Note: the PDK is modified. The flow below ran on IHP SG13G2 with a modified .lib file, in which the cells' delays, pin capacitances and power were randomly rescaled. The results are therefore not those of the original IHP SG13G2. The other PDK files (.lef, .gds, wire RC) are unchanged.

===== src/rtl/program_loader.sv =====
// program_loader: packs debug-UART bytes MSB-first into 32-bit words and writes them to instruction memory
module program_loader #(
    parameter int          MEM_DEPTH      = 32,
    parameter int          ADDR_W         = 5,
    parameter logic [31:0] HALT_WORD      = 32'hFC000000,
    parameter int          TIMEOUT_CYCLES = 1000000,
    parameter int          TO_W           = 20
) (
    input  logic              clk,
    input  logic              rst,
    input  logic              start,
    input  logic [7:0]        rx_data,
    input  logic              rx_valid,
    output logic              wr_instruction,
    output logic [31:0]       data_instruction,
    output logic [31:0]       inst_addr,
    output logic              busy,
    output logic              load_done,
    output logic [ADDR_W:0]   word_count,
    output logic              timeout_err
);
    typedef enum logic [1:0] {IDLE, RECV, WRITE, DONE} state_t;

    state_t            state_q;
    logic [31:0]       word_q;
    logic [31:0]       data_q;
    logic [1:0]        byte_cnt_q;
    logic [TO_W-1:0]   to_cnt_q;
    logic [ADDR_W-1:0] addr_q;
    logic [ADDR_W:0]   count_q;
    logic              wr_q;
    logic              busy_q;
    logic              done_q;
    logic              to_err_q;

    logic [31:0] word_d;
    logic        last_w;
    logic        to_hit;

    assign word_d = {word_q[23:0], rx_data};
    assign last_w = (data_q == HALT_WORD) || (addr_q == ADDR_W'(MEM_DEPTH - 1));
    assign to_hit = to_cnt_q == TO_W'(TIMEOUT_CYCLES - 1);

    assign wr_instruction   = wr_q;
    assign data_instruction = data_q;
    assign inst_addr        = {{(32 - ADDR_W){1'b0}}, addr_q};
    assign busy             = busy_q;
    assign load_done        = done_q;
    assign word_count       = count_q;
    assign timeout_err      = to_err_q;

    // Load FSM: byte packing, one-cycle write strobe, halt/full termination and inter-byte timeout
    always_ff @(posedge clk or posedge rst) begin
        if (rst) begin
            state_q    <= IDLE;
            word_q     <= '0;
            data_q     <= '0;
            byte_cnt_q <= '0;
            to_cnt_q   <= '0;
            addr_q     <= '0;
            count_q    <= '0;
            wr_q       <= 1'b0;
            busy_q     <= 1'b0;
            done_q     <= 1'b0;
            to_err_q   <= 1'b0;
        end else begin
            case (state_q)
                IDLE, DONE: begin
                    if (start) begin
                        state_q    <= RECV;
                        addr_q     <= '0;
                        byte_cnt_q <= '0;
                        to_cnt_q   <= '0;
                        count_q    <= '0;
                        to_err_q   <= 1'b0;
                        busy_q     <= 1'b1;
                        done_q     <= 1'b0;
                    end
                end
                RECV: begin
                    if (rx_valid) begin
                        word_q     <= word_d;
                        to_cnt_q   <= '0;
                        byte_cnt_q <= byte_cnt_q + 2'd1;
                        if (byte_cnt_q == 2'd3) begin
                            data_q  <= word_d;
                            wr_q    <= 1'b1;
                            state_q <= WRITE;
                        end
                    end else if (byte_cnt_q == 2'd0) begin
                        to_cnt_q <= '0;
                    end else if (to_hit) begin
                        word_q     <= '0;
                        byte_cnt_q <= '0;
                        to_cnt_q   <= '0;
                        to_err_q   <= 1'b1;
                    end else begin
                        to_cnt_q <= to_cnt_q + TO_W'(1);
                    end
                end
                WRITE: begin
                    wr_q    <= 1'b0;
                    count_q <= count_q + (ADDR_W + 1)'(1);
                    if (last_w) begin
                        state_q <= DONE;
                        busy_q  <= 1'b0;
                        done_q  <= 1'b1;
                    end else begin
                        state_q <= RECV;
                        addr_q  <= addr_q + ADDR_W'(1);
                        if (rx_valid) begin
                            word_q     <= word_d;
                            byte_cnt_q <= 2'd1;
                        end
                    end
                end
                default: state_q <= IDLE;
            endcase
        end
    end
endmodule


===== config.mk =====
export PLATFORM = ihp-sg13g2
export DESIGN_NAME = program_loader
export DESIGN_NICKNAME = d
export VERILOG_FILES = /design/src/rtl/program_loader.sv
export SDC_FILE = /design/constraint.sdc
export NUM_CORES = 1
export LEC_CHECK = 0
export BUFFER_PORTS_ARGS = -buffer_cell sg13g2_buf_2
export CORE_MARGIN = 20
export CORE_UTILIZATION = 55
export DETAILED_ROUTE_END_ITERATION = 10
export LIB_FILES = /design/modified/sg13g2_stdcell_typ_1p20V_25C.lib
export PLACE_DENSITY = 0.81
export SLEW_MARGIN = 20
export SYNTH_ARGS = -nofsm -noshare
export SYNTH_HDL_FRONTEND = slang
export SYNTH_SLANG_ARGS = --single-unit

===== constraint.sdc =====
create_clock -name clk -period 5.7 [get_ports clk]
set_clock_uncertainty 0.05 [all_clocks]
set_input_delay 0.57 -clock clk [delete_from_list [all_inputs] [get_ports clk]]
set_output_delay 0.57 -clock clk [all_outputs]
set_load 0.005 [all_outputs]

===== ihp-sg13g2_excerpts/config.mk =====
# Excerpt of ihp-sg13g2/config.mk
# A value set with ?= is a default, which the design's own settings replace.
export DONT_USE_CELLS += \
sg13g2_lgcp_1 \
sg13g2_sighold \
sg13g2_slgcp_1 \
sg13g2_dfrbp_2
export IO_PLACER_V ?= Metal2
export IO_PLACER_H ?= Metal3
export MIN_ROUTING_LAYER    ?= Metal2
export MAX_ROUTING_LAYER    ?= Metal5

===== ihp-sg13g2_excerpts/tech.lef =====
# Excerpt of ihp-sg13g2/lef/sg13g2_tech.lef
LAYER Metal1
  TYPE ROUTING ;
  DIRECTION HORIZONTAL ;
  PITCH 0.42 ;
  WIDTH 0.16 ;
END Metal1
LAYER Metal2
  TYPE ROUTING ;
  DIRECTION VERTICAL ;
  PITCH 0.48 ;
  WIDTH 0.20 ;
END Metal2
LAYER Metal3
  TYPE ROUTING ;
  DIRECTION HORIZONTAL ;
  PITCH 0.42 ;
  WIDTH 0.20 ;
END Metal3
LAYER Metal4
  TYPE ROUTING ;
  DIRECTION VERTICAL ;
  PITCH 0.48 ;
  WIDTH 0.20 ;
END Metal4
LAYER Metal5
  TYPE ROUTING ;
  DIRECTION HORIZONTAL ;
  PITCH 0.42 ;
  WIDTH 0.20 ;
END Metal5
# Excerpt of ihp-sg13g2/lef/sg13g2_stdcell.lef
SITE CoreSite
  CLASS CORE ;
  SIZE 0.48 BY 3.78 ;
END CoreSite

===== ihp-sg13g2_excerpts/setRC.tcl =====
# Excerpt of ihp-sg13g2/setRC.tcl
# kohm/um and pF/um, for estimates until the routed wires are extracted.
set_layer_rc -layer Metal2 -resistance 2.53519E-03 -capacitance 1.69121E-04
set_layer_rc -layer Metal3 -resistance 1.54329E-03 -capacitance 1.82832E-04
set_layer_rc -layer Metal4 -resistance 6.31424E-04 -capacitance 1.66454E-04
set_layer_rc -layer Metal5 -resistance 6.84051E-04 -capacitance 8.57431E-05
set_wire_rc -signal -resistance 2.07259E-03 -capacitance 1.73072E-04
set_wire_rc -clock -resistance 2.48603E-03 -capacitance 1.44812E-04

===== ihp-sg13g2_excerpts/modified/cells.lib =====
/* modified .lib: these are not the original PDK's values */
/* An excerpt, not the whole library; the values are the modified ones that the flow read. It holds,
   for a selection of cell families, the type with the most total area after synthesis. It also
   covers part of the worst setup path after synthesis. Delay tables are given for some arcs of that
   path, cut to the rows and columns near its slews and loads. Of an arc's conditions, only those
   that set its delay on the path are kept. The other tables are samples, cut to their first index
   points. Other cells, attributes and tables are omitted. */
/* /design/modified/sg13g2_stdcell_typ_1p20V_25C.lib (modified) */
library (sg13g2_stdcell_typ_1p20V_25C) {
  delay_model : table_lookup;
  capacitive_load_unit (1,pf);
  leakage_power_unit : "1pW";
  time_unit : "1ns";
  voltage_unit : "1V";
  nom_voltage : 1.2;
  power_lut_template (POWER_7x7ds1) {
    variable_1 : input_transition_time;
    variable_2 : total_output_net_capacitance;
  }
  lu_table_template (TIMING_DELAY_7x7ds1) {
    variable_1 : input_net_transition;
    variable_2 : total_output_net_capacitance;
  }
  power_lut_template (passive_POWER_7x1ds1) {
    variable_1 : input_transition_time;
  }
  cell (sg13g2_a21o_1) {
    area : 12.7008;
    pin (X) {
      direction : "output";
      function : "((A1*A2)+B1)";
      timing () {
        related_pin : "A2";
        timing_sense : positive_unate;
        timing_type : combinational;
        when : "!B1";
        cell_fall (TIMING_DELAY_7x7ds1) {
          index_1 ("0.0966, 0.174");
          index_2 ("0.001, 0.0234, 0.039");
          values ( \
            "0.18848, 0.281627, 0.333276", \
            "0.219581, 0.314696, 0.366769" \
          );
        }
      }
    }
    pin (A1) {
      direction : "input";
      capacitance : 0.00182078;
    }
    pin (A2) {
      direction : "input";
      capacitance : 0.00188092;
    }
    pin (B1) {
      direction : "input";
      capacitance : 0.00176319;
    }
  }
  cell (sg13g2_a21oi_1) {
    area : 9.072;
    cell_leakage_power : 138.517;
    pin (Y) {
      direction : "output";
      function : "!((A1*A2)+B1)";
    }
    pin (A1) {
      direction : "input";
      capacitance : 0.00201933;
    }
    pin (A2) {
      direction : "input";
      capacitance : 0.00204316;
    }
    pin (B1) {
      direction : "input";
      capacitance : 0.00192845;
    }
  }
  cell (sg13g2_and2_1) {
    area : 9.072;
    cell_leakage_power : 152.747;
    pin (X) {
      direction : "output";
      function : "(A*B)";
    }
    pin (A) {
      direction : "input";
      capacitance : 0.00211032;
    }
    pin (B) {
      direction : "input";
      capacitance : 0.00210498;
    }
  }
  cell (sg13g2_and4_2) {
    area : 16.3296;
    pin (X) {
      direction : "output";
      function : "(A*B*C*D)";
      timing () {
        related_pin : "A";
        timing_sense : positive_unate;
        timing_type : combinational;
        cell_rise (TIMING_DELAY_7x7ds1) {
          index_1 ("0.0966, 0.174");
          index_2 ("0.001, 0.0468, 0.078");
          values ( \
            "0.223009, 0.350657, 0.411503", \
            "0.259224, 0.387852, 0.448753" \
          );
        }
      }
    }
    pin (A) {
      direction : "input";
      capacitance : 0.00197015;
    }
    pin (B) {
      direction : "input";
      capacitance : 0.00206884;
    }
    pin (C) {
      direction : "input";
      capacitance : 0.00206702;
    }
    pin (D) {
      direction : "input";
      capacitance : 0.00207259;
    }
  }
  cell (sg13g2_buf_1) {
    area : 7.2576;
    cell_leakage_power : 123.555;
    pin (X) {
      direction : "output";
      function : "A";
      timing () {
        related_pin : "A";
        timing_sense : positive_unate;
        timing_type : combinational;
        cell_rise (TIMING_DELAY_7x7ds1) {
          index_1 ("0.0186, 0.0966, 0.174");
          index_2 ("0.001, 0.0234, 0.039");
          values ( \
            "0.0611321, 0.141837, 0.195436", \
            "0.102058, 0.18355, 0.237236", \
            "0.127659, 0.210058, 0.263642" \
          );
        }
      }
    }
    pin (A) {
      direction : "input";
      capacitance : 0.00205968;
    }
  }
  cell (sg13g2_dfrbpq_1) {
    area : 48.9888;
    cell_leakage_power : 551.357;
    pin (Q) {
      direction : "output";
      function : "IQ";
      timing () {
        related_pin : "CLK";
        timing_sense : non_unate;
        timing_type : rising_edge;
        cell_rise (TIMING_DELAY_7x7ds1) {
          index_1 ("0.0186, 0.0966");
          index_2 ("0.001, 0.0234");
          values ( \
            "0.209458, 0.296885", \
            "0.259803, 0.348001" \
          );
        }
      }
    }
    pin (CLK) {
      direction : "input";
      capacitance : 0.00202187;
      internal_power () {
        rise_power (passive_POWER_7x1ds1) {
          index_1 ("0.0186, 0.0966");
          values ( \
            "0.0082851, 0.00799537" \
          );
        }
      }
    }
    pin (D) {
      direction : "input";
      capacitance : 0.00103632;
    }
    pin (RESET_B) {
      direction : "input";
      capacitance : 0.00371326;
    }
    ff (IQ,IQN) {
      clear : "RESET_B'";
      clocked_on : "CLK";
      next_state : "D";
    }
  }
  cell (sg13g2_inv_1) {
    area : 5.4432;
    cell_leakage_power : 120.336;
    pin (Y) {
      direction : "output";
      function : "!(A)";
      timing () {
        related_pin : "A";
        timing_sense : negative_unate;
        timing_type : combinational;
        cell_rise (TIMING_DELAY_7x7ds1) {
          index_1 ("0.0186, 0.0966");
          index_2 ("0.001, 0.0234");
          values ( \
            "0.0353713, 0.146023", \
            "0.0685134, 0.219092" \
          );
        }
      }
    }
    pin (A) {
      direction : "input";
      capacitance : 0.00203589;
    }
  }
  cell (sg13g2_mux2_1) {
    area : 18.144;
    cell_leakage_power : 517.312;
    pin (X) {
      direction : "output";
      function : "(!S*A0)+(S*A1)";
      timing () {
        related_pin : "A0";
        timing_sense : positive_unate;
        timing_type : combinational;
        cell_rise (TIMING_DELAY_7x7ds1) {
          index_1 ("0.0186, 0.0966, 0.174");
          index_2 ("0.001, 0.0234, 0.039");
          values ( \
            "0.154747, 0.293073, 0.38002", \
            "0.224309, 0.363286, 0.450423", \
            "0.271645, 0.412372, 0.499788" \
          );
        }
      }
      internal_power () {
        related_pin : "S";
        rise_power (POWER_7x7ds1) {
          index_1 ("0.0186, 0.0966, 0.174");
          index_2 ("0.001, 0.0234, 0.039");
          values ( \
            "0.0056276, 0.00586357, 0.00588062", \
            "0.00557097, 0.00579497, 0.00583118", \
            "0.00555162, 0.00573173, 0.00576992" \
          );
        }
      }
    }
    pin (A0) {
      direction : "input";
      capacitance : 0.0020298;
    }
    pin (A1) {
      direction : "input";
      capacitance : 0.00210577;
    }
    pin (S) {
      direction : "input";
      capacitance : 0.00368673;
    }
  }
  cell (sg13g2_nand2_1) {
    area : 7.2576;
    cell_leakage_power : 193.365;
    pin (Y) {
      direction : "output";
      function : "!(A*B)";
    }
    pin (A) {
      direction : "input";
      capacitance : 0.00199129;
    }
    pin (B) {
      direction : "input";
      capacitance : 0.0020549;
    }
  }
  cell (sg13g2_nand2b_1) {
    area : 9.072;
    pin (Y) {
      direction : "output";
      function : "!(!A_N*B)";
      timing () {
        related_pin : "A_N";
        timing_sense : positive_unate;
        timing_type : combinational;
        cell_rise (TIMING_DELAY_7x7ds1) {
          index_1 ("0.3294, 0.6408");
          index_2 ("0.001, 0.0234");
          values ( \
            "0.264059, 0.397702", \
            "0.341748, 0.487417" \
          );
        }
      }
    }
    pin (A_N) {
      direction : "input";
      capacitance : 0.0015471;
    }
    pin (B) {
      direction : "input";
      capacitance : 0.00208751;
    }
  }
  cell (sg13g2_nand3_1) {
    area : 9.072;
    pin (Y) {
      direction : "output";
      function : "!(A*B*C)";
      timing () {
        related_pin : "C";
        timing_sense : negative_unate;
        timing_type : combinational;
        cell_fall (TIMING_DELAY_7x7ds1) {
          index_1 ("0.0186, 0.0966");
          index_2 ("0.001, 0.0234");
          values ( \
            "0.110873, 0.373475", \
            "0.160812, 0.4341" \
          );
        }
      }
    }
    pin (A) {
      direction : "input";
      capacitance : 0.00198704;
    }
    pin (B) {
      direction : "input";
      capacitance : 0.00207655;
    }
    pin (C) {
      direction : "input";
      capacitance : 0.00205563;
    }
  }
  cell (sg13g2_nor4_1) {
    area : 10.8864;
    cell_leakage_power : 229.452;
    pin (Y) {
      direction : "output";
      function : "!(A+B+C+D)";
    }
    pin (A) {
      direction : "input";
      capacitance : 0.0022998;
    }
    pin (B) {
      direction : "input";
      capacitance : 0.00231231;
    }
    pin (C) {
      direction : "input";
      capacitance : 0.00228869;
    }
    pin (D) {
      direction : "input";
      capacitance : 0.00218109;
    }
  }
  cell (sg13g2_nor4_2) {
    area : 21.7728;
    pin (Y) {
      direction : "output";
      function : "!(A+B+C+D)";
      timing () {
        related_pin : "B";
        timing_sense : negative_unate;
        timing_type : combinational;
        cell_rise (TIMING_DELAY_7x7ds1) {
          index_1 ("0.0966, 0.174, 0.3294");
          index_2 ("0.001, 0.0468, 0.078");
          values ( \
            "0.259591, 0.803579, 1.1678", \
            "0.292119, 0.84541, 1.2104", \
            "0.336939, 0.924732, 1.29169" \
          );
        }
      }
    }
    pin (A) {
      direction : "input";
      capacitance : 0.00443434;
    }
    pin (B) {
      direction : "input";
      capacitance : 0.00440221;
    }
    pin (C) {
      direction : "input";
      capacitance : 0.00436749;
    }
    pin (D) {
      direction : "input";
      capacitance : 0.00426116;
    }
  }
  cell (sg13g2_o21ai_1) {
    area : 9.072;
    cell_leakage_power : 222.886;
    pin (Y) {
      direction : "output";
      function : "!((A1+A2)*B1)";
      timing () {
        related_pin : "A1";
        timing_sense : negative_unate;
        timing_type : combinational;
        cell_fall (TIMING_DELAY_7x7ds1) {
          index_1 ("0.0966, 0.174, 0.3294");
          index_2 ("0.001, 0.0234, 0.039");
          values ( \
            "0.128853, 0.310737, 0.425454", \
            "0.158199, 0.363084, 0.482333", \
            "0.196187, 0.448006, 0.580714" \
          );
        }
      }
      internal_power () {
        related_pin : "B1";
        rise_power (POWER_7x7ds1) {
          index_1 ("0.0186, 0.0966, 0.174");
          index_2 ("0.001, 0.0234, 0.039");
          values ( \
            "0.00182971, 0.00238457, 0.00237633", \
            "0.00166401, 0.00212956, 0.00217166", \
            "0.00182421, 0.00197327, 0.00212059" \
          );
        }
      }
    }
    pin (A1) {
      direction : "input";
      capacitance : 0.00296696;
    }
    pin (A2) {
      direction : "input";
      capacitance : 0.00293973;
    }
    pin (B1) {
      direction : "input";
      capacitance : 0.00282447;
    }
  }
  cell (sg13g2_or2_1) {
    area : 9.072;
    cell_leakage_power : 193.024;
    pin (X) {
      direction : "output";
      function : "(A+B)";
      timing () {
        related_pin : "A";
        timing_sense : positive_unate;
        timing_type : combinational;
        cell_rise (TIMING_DELAY_7x7ds1) {
          index_1 ("0.0186, 0.0966, 0.174");
          index_2 ("0.001, 0.0234, 0.039");
          values ( \
            "0.0721494, 0.156596, 0.212191", \
            "0.119719, 0.204836, 0.260498", \
            "0.150396, 0.236626, 0.292236" \
          );
        }
      }
    }
    pin (A) {
      direction : "input";
      capacitance : 0.00190094;
    }
    pin (B) {
      direction : "input";
      capacitance : 0.00176878;
    }
  }
  cell (sg13g2_tielo) {
    area : 7.2576;
    cell_leakage_power : 65.3682;
    pin (L_LO) {
      direction : "output";
      function : "0";
    }
  }
  cell (sg13g2_xor2_1) {
    area : 14.5152;
    cell_leakage_power : 299.404;
    pin (X) {
      direction : "output";
      function : "(A^B)";
      timing () {
        related_pin : "A";
        timing_sense : non_unate;
        timing_type : combinational;
        cell_rise (TIMING_DELAY_7x7ds1) {
          index_1 ("0.0186, 0.0966, 0.174");
          index_2 ("0.001, 0.0234, 0.039");
          values ( \
            "0.0775186, 0.25168, 0.370964", \
            "0.115288, 0.295372, 0.415044", \
            "0.138402, 0.332152, 0.452825" \
          );
        }
      }
    }
    pin (A) {
      direction : "input";
      capacitance : 0.00402169;
    }
    pin (B) {
      direction : "input";
      capacitance : 0.00359493;
    }
  }
}

Results with the modified .lib:
-- After elaboration in Yosys (flattened, before gate mapping)
Index checks and enable logic that the tools add are counted.
- bits in registers: 95
- output and inout bits: 74
- logic and storage cells: 91
- bits of input ports: 12
- equality and inequality tests: 18
- muxes and demuxes: 41
- reduce and logical (&&, ||, !) cells: 17
- add/sub/neg operators: 4
- operators with widths (operator ; number):
    24-bit 2-to-1 mux ; 5
    20-bit 2-to-1 mux ; 4
    24-bit case mux with 2 select lines ; 1
    20-bit case mux with 2 select lines ; 1
    32-bit == test, second input constant ; 1
    20-bit by 1-bit adder with 20-bit output, second input constant ; 1
    20-bit == test, second input constant ; 1
    2-bit 2-to-1 mux ; 10
    2-bit != test, second input constant ; 9
    3-bit AND reduction ; 5
    5-bit AND reduction ; 3
    2-bit case mux with 3 select lines ; 2
    6-bit case mux with 2 select lines ; 1
    5-bit 2-to-1 mux ; 2
    5-bit case mux with 2 select lines ; 1
    1-bit 2-to-1 mux ; 9
    1-bit case mux with 2 select lines ; 4
    6-bit by 1-bit adder with 6-bit output, second input constant ; 1
    2-bit == test, second input constant ; 3
    6-bit 2-to-1 mux ; 1
    3-bit != test, second input constant ; 2
    2-bit nonzero test ; 3
    5-bit by 1-bit adder with 5-bit output, second input constant ; 1
    5-bit == test, second input constant ; 1
    other kinds (6) ; 8

-- Longest topological paths before layout
- word-level depth: 5
- depth in mapped cells: 9
- depth with buffers taken out: 6

-- Worst setup path after synthesis
No wires, ideal clock.
- path type: flip-flop to flip-flop
- from: register to_cnt_q[0]
- to: register to_cnt_q[9]
- period minus slack after synthesis: 2.156 ns
- cell stages (with the launch flop): 7
- setup slack: 3.544 ns
- setup time: 0.164 ns
- arrival time: 1.942 ns
- data required time: 5.486 ns
- buffers on the path: 0
- path through: dfrbpq_1 > and4_2 > nand3_1 > nor4_2 > nand2b_1 > o21ai_1 > a21o_1
- cells in the longest elaborated chain, start to end: 5
- elaborated cells between the ends (all ways): 6
- classes of those cells: add/sub: 1; eq/ne: 1; mux: 4
- ends and longest elaborated chain (what ; line ; RTL):
    from (decl) ; 28 ; logic [TO_W-1:0] to_cnt_q;
    from (signal assigned) ; 98 ; to_cnt_q <= to_cnt_q + TO_W'(1);
    20-bit by 1-bit adder with 20-bit output or 20-bit == test (tied branches) ; 98, 42 ;
    20-bit 2-to-1 mux * ; 92 ; end else if (to_hit) begin
    20-bit 2-to-1 mux * ; 90 ; end else if (byte_cnt_q == 2'd0) begin
    20-bit 2-to-1 mux * ; 81 ; if (rx_valid) begin
    20-bit case mux with 2 select lines * ; 67 ; case (state_q)
Mark *: on every way between the ends. The rest lies on a longest branch, timed or not.
A chain may end at the register's enable or synchronous reset.

-- Final worst setup path
- from: register data_q[9], in the netlist data_instruction[9]
- to: register word_q[1]
- cells in the longest elaborated chain, start to end: 4
- ends and longest elaborated chain (what ; line ; RTL):
    from (decl) ; 26 ; logic [31:0] data_q;
    from (signal assigned) ; 86 ; data_q <= word_d;
    32-bit == test ; 41 ; assign last_w = (data_q == HALT_WORD) || (addr_q == ADDR_W'(MEM_DEPTH - 1));
    1-bit logical OR ; 41 ;
    2-bit != test (no line) ; -- ;
    5-bit AND reduction (no line) ; -- ;
    to (signal assigned) ; 82 ; word_q <= word_d;
    to (signal assigned) ; 112 ; word_q <= word_d;
    to (decl) ; 25 ; logic [31:0] word_q;
Every way passes these cells.

-- Use of the excerpt's cells after synthesis
- cells by type (cell ; number ; total area (sq um)):
    dfrbpq_1 ; 95 ; 4653.9
    o21ai_1 ; 90 ; 816.5
    mux2_1 ; 30 ; 544.3
    buf_1 ; 43 ; 312.1
    inv_1 ; 37 ; 201.4
    nand2_1 ; 27 ; 196.0
    nand3_1 ; 18 ; 163.3
    a21oi_1 ; 17 ; 154.2
    nand2b_1 ; 13 ; 117.9
    a21o_1 ; 8 ; 101.6
    and2_1 ; 11 ; 99.8
    nor4_1 ; 9 ; 98.0
    nor4_2 ; 2 ; 43.5
    xor2_1 ; 2 ; 29.0
    or2_1 ; 2 ; 18.1
    and4_2 ; 1 ; 16.3
    tielo ; 1 ; 7.3
    types not in the excerpt (15) ; 57 ; 584.1
    all cells ; 463 ; 8157.4

-- Slew, load and delay along the worst setup path after synthesis
No wires, ideal clock.
- path type: flip-flop to flip-flop
- launch clock arrival: 0.0000 ns
- arcs (cell ; arc ; edges ; input transition (ns) ; output load (pF) ; arc delay (ns)):
    dfrbpq_1 ; CLK->Q ; rise->rise ; 0.0000 ; 0.0201 ; 0.2720
    and4_2 ; A->X ; rise->rise ; 0.1214 ; 0.0095 ; 0.2582
    nand3_1 ; C->Y ; rise->fall ; 0.0714 ; 0.0124 ; 0.2817
    nor4_2 ; B->Y ; fall->rise ; 0.2532 ; 0.0122 ; 0.4548
    nand2b_1 ; A_N->Y ; rise->rise ; 0.3632 ; 0.0107 ; 0.3310
    o21ai_1 ; A1->Y ; rise->fall ; 0.1354 ; 0.0018 ; 0.1509
    a21o_1 ; A2->X ; fall->fall ; 0.1078 ; 0.0010 ; 0.1932
- arrival time: 1.9418 ns
- data required time: 5.4862 ns
- setup slack: 3.5443 ns

Results with the modified .lib:
==> metrics.yaml <==
max_slew_margin_pct: 67.4
p_sw_mw: 0.434
slowest_stage: "nand4_1"
critPathBufInv: 3
tightest_slew_ns: 0.817
ys_ff_latch: 95
synthTopCellsByArea: "dfrbpq_1 57%, o21ai_1 10%, mux2_1 6.7%, buf_1 3.8%, inv_1 2.5%"
cts_root_buffer: "buf_4"
nNetsFinal: 568
cp_max_fo: 8
grt_pass1_vias: 3592
fmax_mhz: 296
clk_path_buf_depth: 2
setup_tns_ns: 0
cp.depth: 9
wl_per_cell_um: 26.5
synth_warnings: 1
total_leakage_power_nw: 446
finalCritPeriodShare_pct: 59.3
netlist_area_um2: 8160
critPathArrivalTime_ns: 3.56
io_buffers: 58
hp-class: "reg2reg"
path_common_cell: "buf_1"
cts_hold_buffers: 0
pwr-share-seq_pct: 56.3
vias: 3506
clk_latency_ns: 0.41
drv_fanout: 1
synth_largest_area_cell: "dfrbpq_1"
critPathLaunchType: "register"
rows: 31
cp_slowest_stage_delay_ns: 0.49
crit_start: "data_instruction[9]"
synth.top_cell.area_share_pct: 57.1
post-route-min-period_ns: 3.38
stdcell_count: 555
tritoncts: "done"
io-pin-count: 86
combPwrFrac_pct: 22.7
pwr_density_cell_nw_per_um2: 185
violations: "max-fanout violations"
swShare_pct: 25.5
cp-endpoint: "word_q[1]"
peakVddDrop_v: 0.00178
dp.cells: 537
initial_core_util_pct: 57.3
routed_wirelength_mm: 14.7
drcViolationCount: 0
grt_pass1_wl_mm: 23.4
synth_common_cells: "95 x dfrbpq_1, 90 x o21ai_1, 43 x buf_1"
rr_endpoint: "word_q[1]"
gp_congestion: 0.548
post_synth_num_cell_types: 32
syn_inst: 463
syn_avg_cell_area_um2: 17.6
routed_via_density: 6.32
hpwl_mm: 11.2
grt_usage_pct: 7.75
clock_sinks: 95
critPathRequiredTime_ns: 5.87
die_w_um: 162
taps: 0
reg2reg_depth: 9
drt-initial-drc-count: 133
antenna_cells: 0
grt_setup_unrepaired: "no"
firstDrtPassIters: 4
maxCapViolations: 0
timing_hold_violations_final: 0
slew_viol_final: 0
cts.htree.levels: 4
cts_buffers: 17
cts_setup_buffers: 0
cp_cell_sequence: "nor4_1 > nand4_1 > or4_1 > a21oi_1 > nand2b_1 > buf_1 > buf_1 > buf_1 > o21ai_1"
ys.flop_type: "dfrbpq_1"
drive_gt1_share_pct: 14.6
critPathTopFamily: "simple AND/OR/NAND/NOR gates"
reg2reg_from: "data_instruction[9]"
die_area_um2: 26200
clk_pin_slew_ns: 0.04
ff2ff_setup_slack_ns: 2.32
final-setup-viol-count: 0
ys_seq_area_share_pct: 57.1
postCtsResizedCells: 0
grt_max_degree: 17
outcome: "finished with violations"
ant_nets: 0
areaGrowthSynthToFinish_pct: 12.7
criticalPathCategory: "reg2reg"
synth.most_common_cell: "dfrbpq_1"
die_y_um: 162
core_area_um2: 14200
p_int_mw: 1.27
overflow: 0
holdWs_ns: 0.374
p_clk_share_pct: 20.9
antenna_found_initial: 0
end_kind: "register"
==> metal layers <==
| metal | track usage (%) | routed length (um) |
|---|---|---|
| Metal4 | 0.0873 | 165 |
| Metal2 | 19.3 | 7830 |
| Metal3 | 12.5 | 6740 |
| Metal5 | 0 | 0 |
==> worst register-to-register path: cells and delay by family, from the launching register on <==
kind,cells,stage delay [ns]
simple gates,4,1.71
buf+inv,3,0.64
flops,1,0.27
compound gates,2,0.54
==> cell usage in the layout, fill, tap and decap left out <==
cell type and count:
and2_1 11, nand2b_1 13, nor4_1 9, and4_1 4, nor4_2 2, or2_2 1
mux2_1 30, nor3_2 1, buf_1 39, nand4_1 13, nor2_1 12, a221oi_1 1
a22oi_1 3, a21o_1 8, nand3b_1 2, o21ai_1 90, buf_8 16, a21oi_1 17
xor2_1 2, or2_1 2, or4_1 1, nand2_1 27, dfrbpq_1 95, buf_4 1
xnor2_1 1, inv_1 37, buf_2 58, nor2_2 1, nor3_1 6, tielo 27
nor2b_1 5, nand3_1 18, and3_1 1, and4_2 1
==> cell families after synthesis <==
kind of cell | synth area share, %
and+or+nand+nor | 15.1
AOI/OAI and AO/OA | 13.7
DFF | 57.1
buffers and inverters | 6.85
muxes | 6.67
xor gates and xnor gates | 0.534
other | 0.0890
==> flip-flops by register name, indices dropped and copies added (netlist names), 2 cells and up <==
signal,cells
state_q,2
to_cnt_q,20
addr_q,5
word_q,24
data_instruction,32
word_count,6
byte_cnt_q,2
==> worst min-delay path by stage <==
stage / from / cells after the start / end
floorplan: to_cnt_q[18] / 2 / to_cnt_q[18]
global placement: wr_instruction / 1 / wr_instruction
detailed placement: addr_q[1] / 2 / addr_q[1]
CTS: rx_data[2] / 3 / word_q[2]
global route: rx_data[4] / 3 / word_q[4]
finish: addr_q[1] / 2 / addr_q[1]
==> power by group through the flow <==
stage	clock [mW]	combinational [mW]	sequential (mW)
6_report	0.356	0.387	0.958
5_1_grt	0.385	0.436	0.973
4_1_cts	0.361	0.388	0.958
3_5_place_dp	0	0.383	0.966
3_3_place_gp	0	0.374	0.955
2_1_floorplan	0	0.222	0.945
==> stage by stage <==
step / setup slack, ns / utilization [%] / cell area (um^2) / power, mW
2_1_floorplan: 2.63 / - / 8350 / 1.17
3_3_place_gp: 2.70 / 61.8 / 8790 / 1.33
3_5_place_dp: 2.39 / 61.8 / 8790 / 1.35
4_1_cts: 2.36 / 64.6 / 9190 / 1.71
5_1_grt: 2.01 / 64.6 / 9190 / 1.79
6_report: 2.32 / 64.6 / 9190 / 1.70
==> layout make-up <==
type                    instances  area (um^2)
clock buffers                  18          399
fillers                       683         5040
inverters                      37          201
multi-input cells             282         2940
flip-flops and latches         95         4650
tie cells                      27          196
repair buffers                 96          802
No activity file was read; power rests on OpenSTA's default activity.
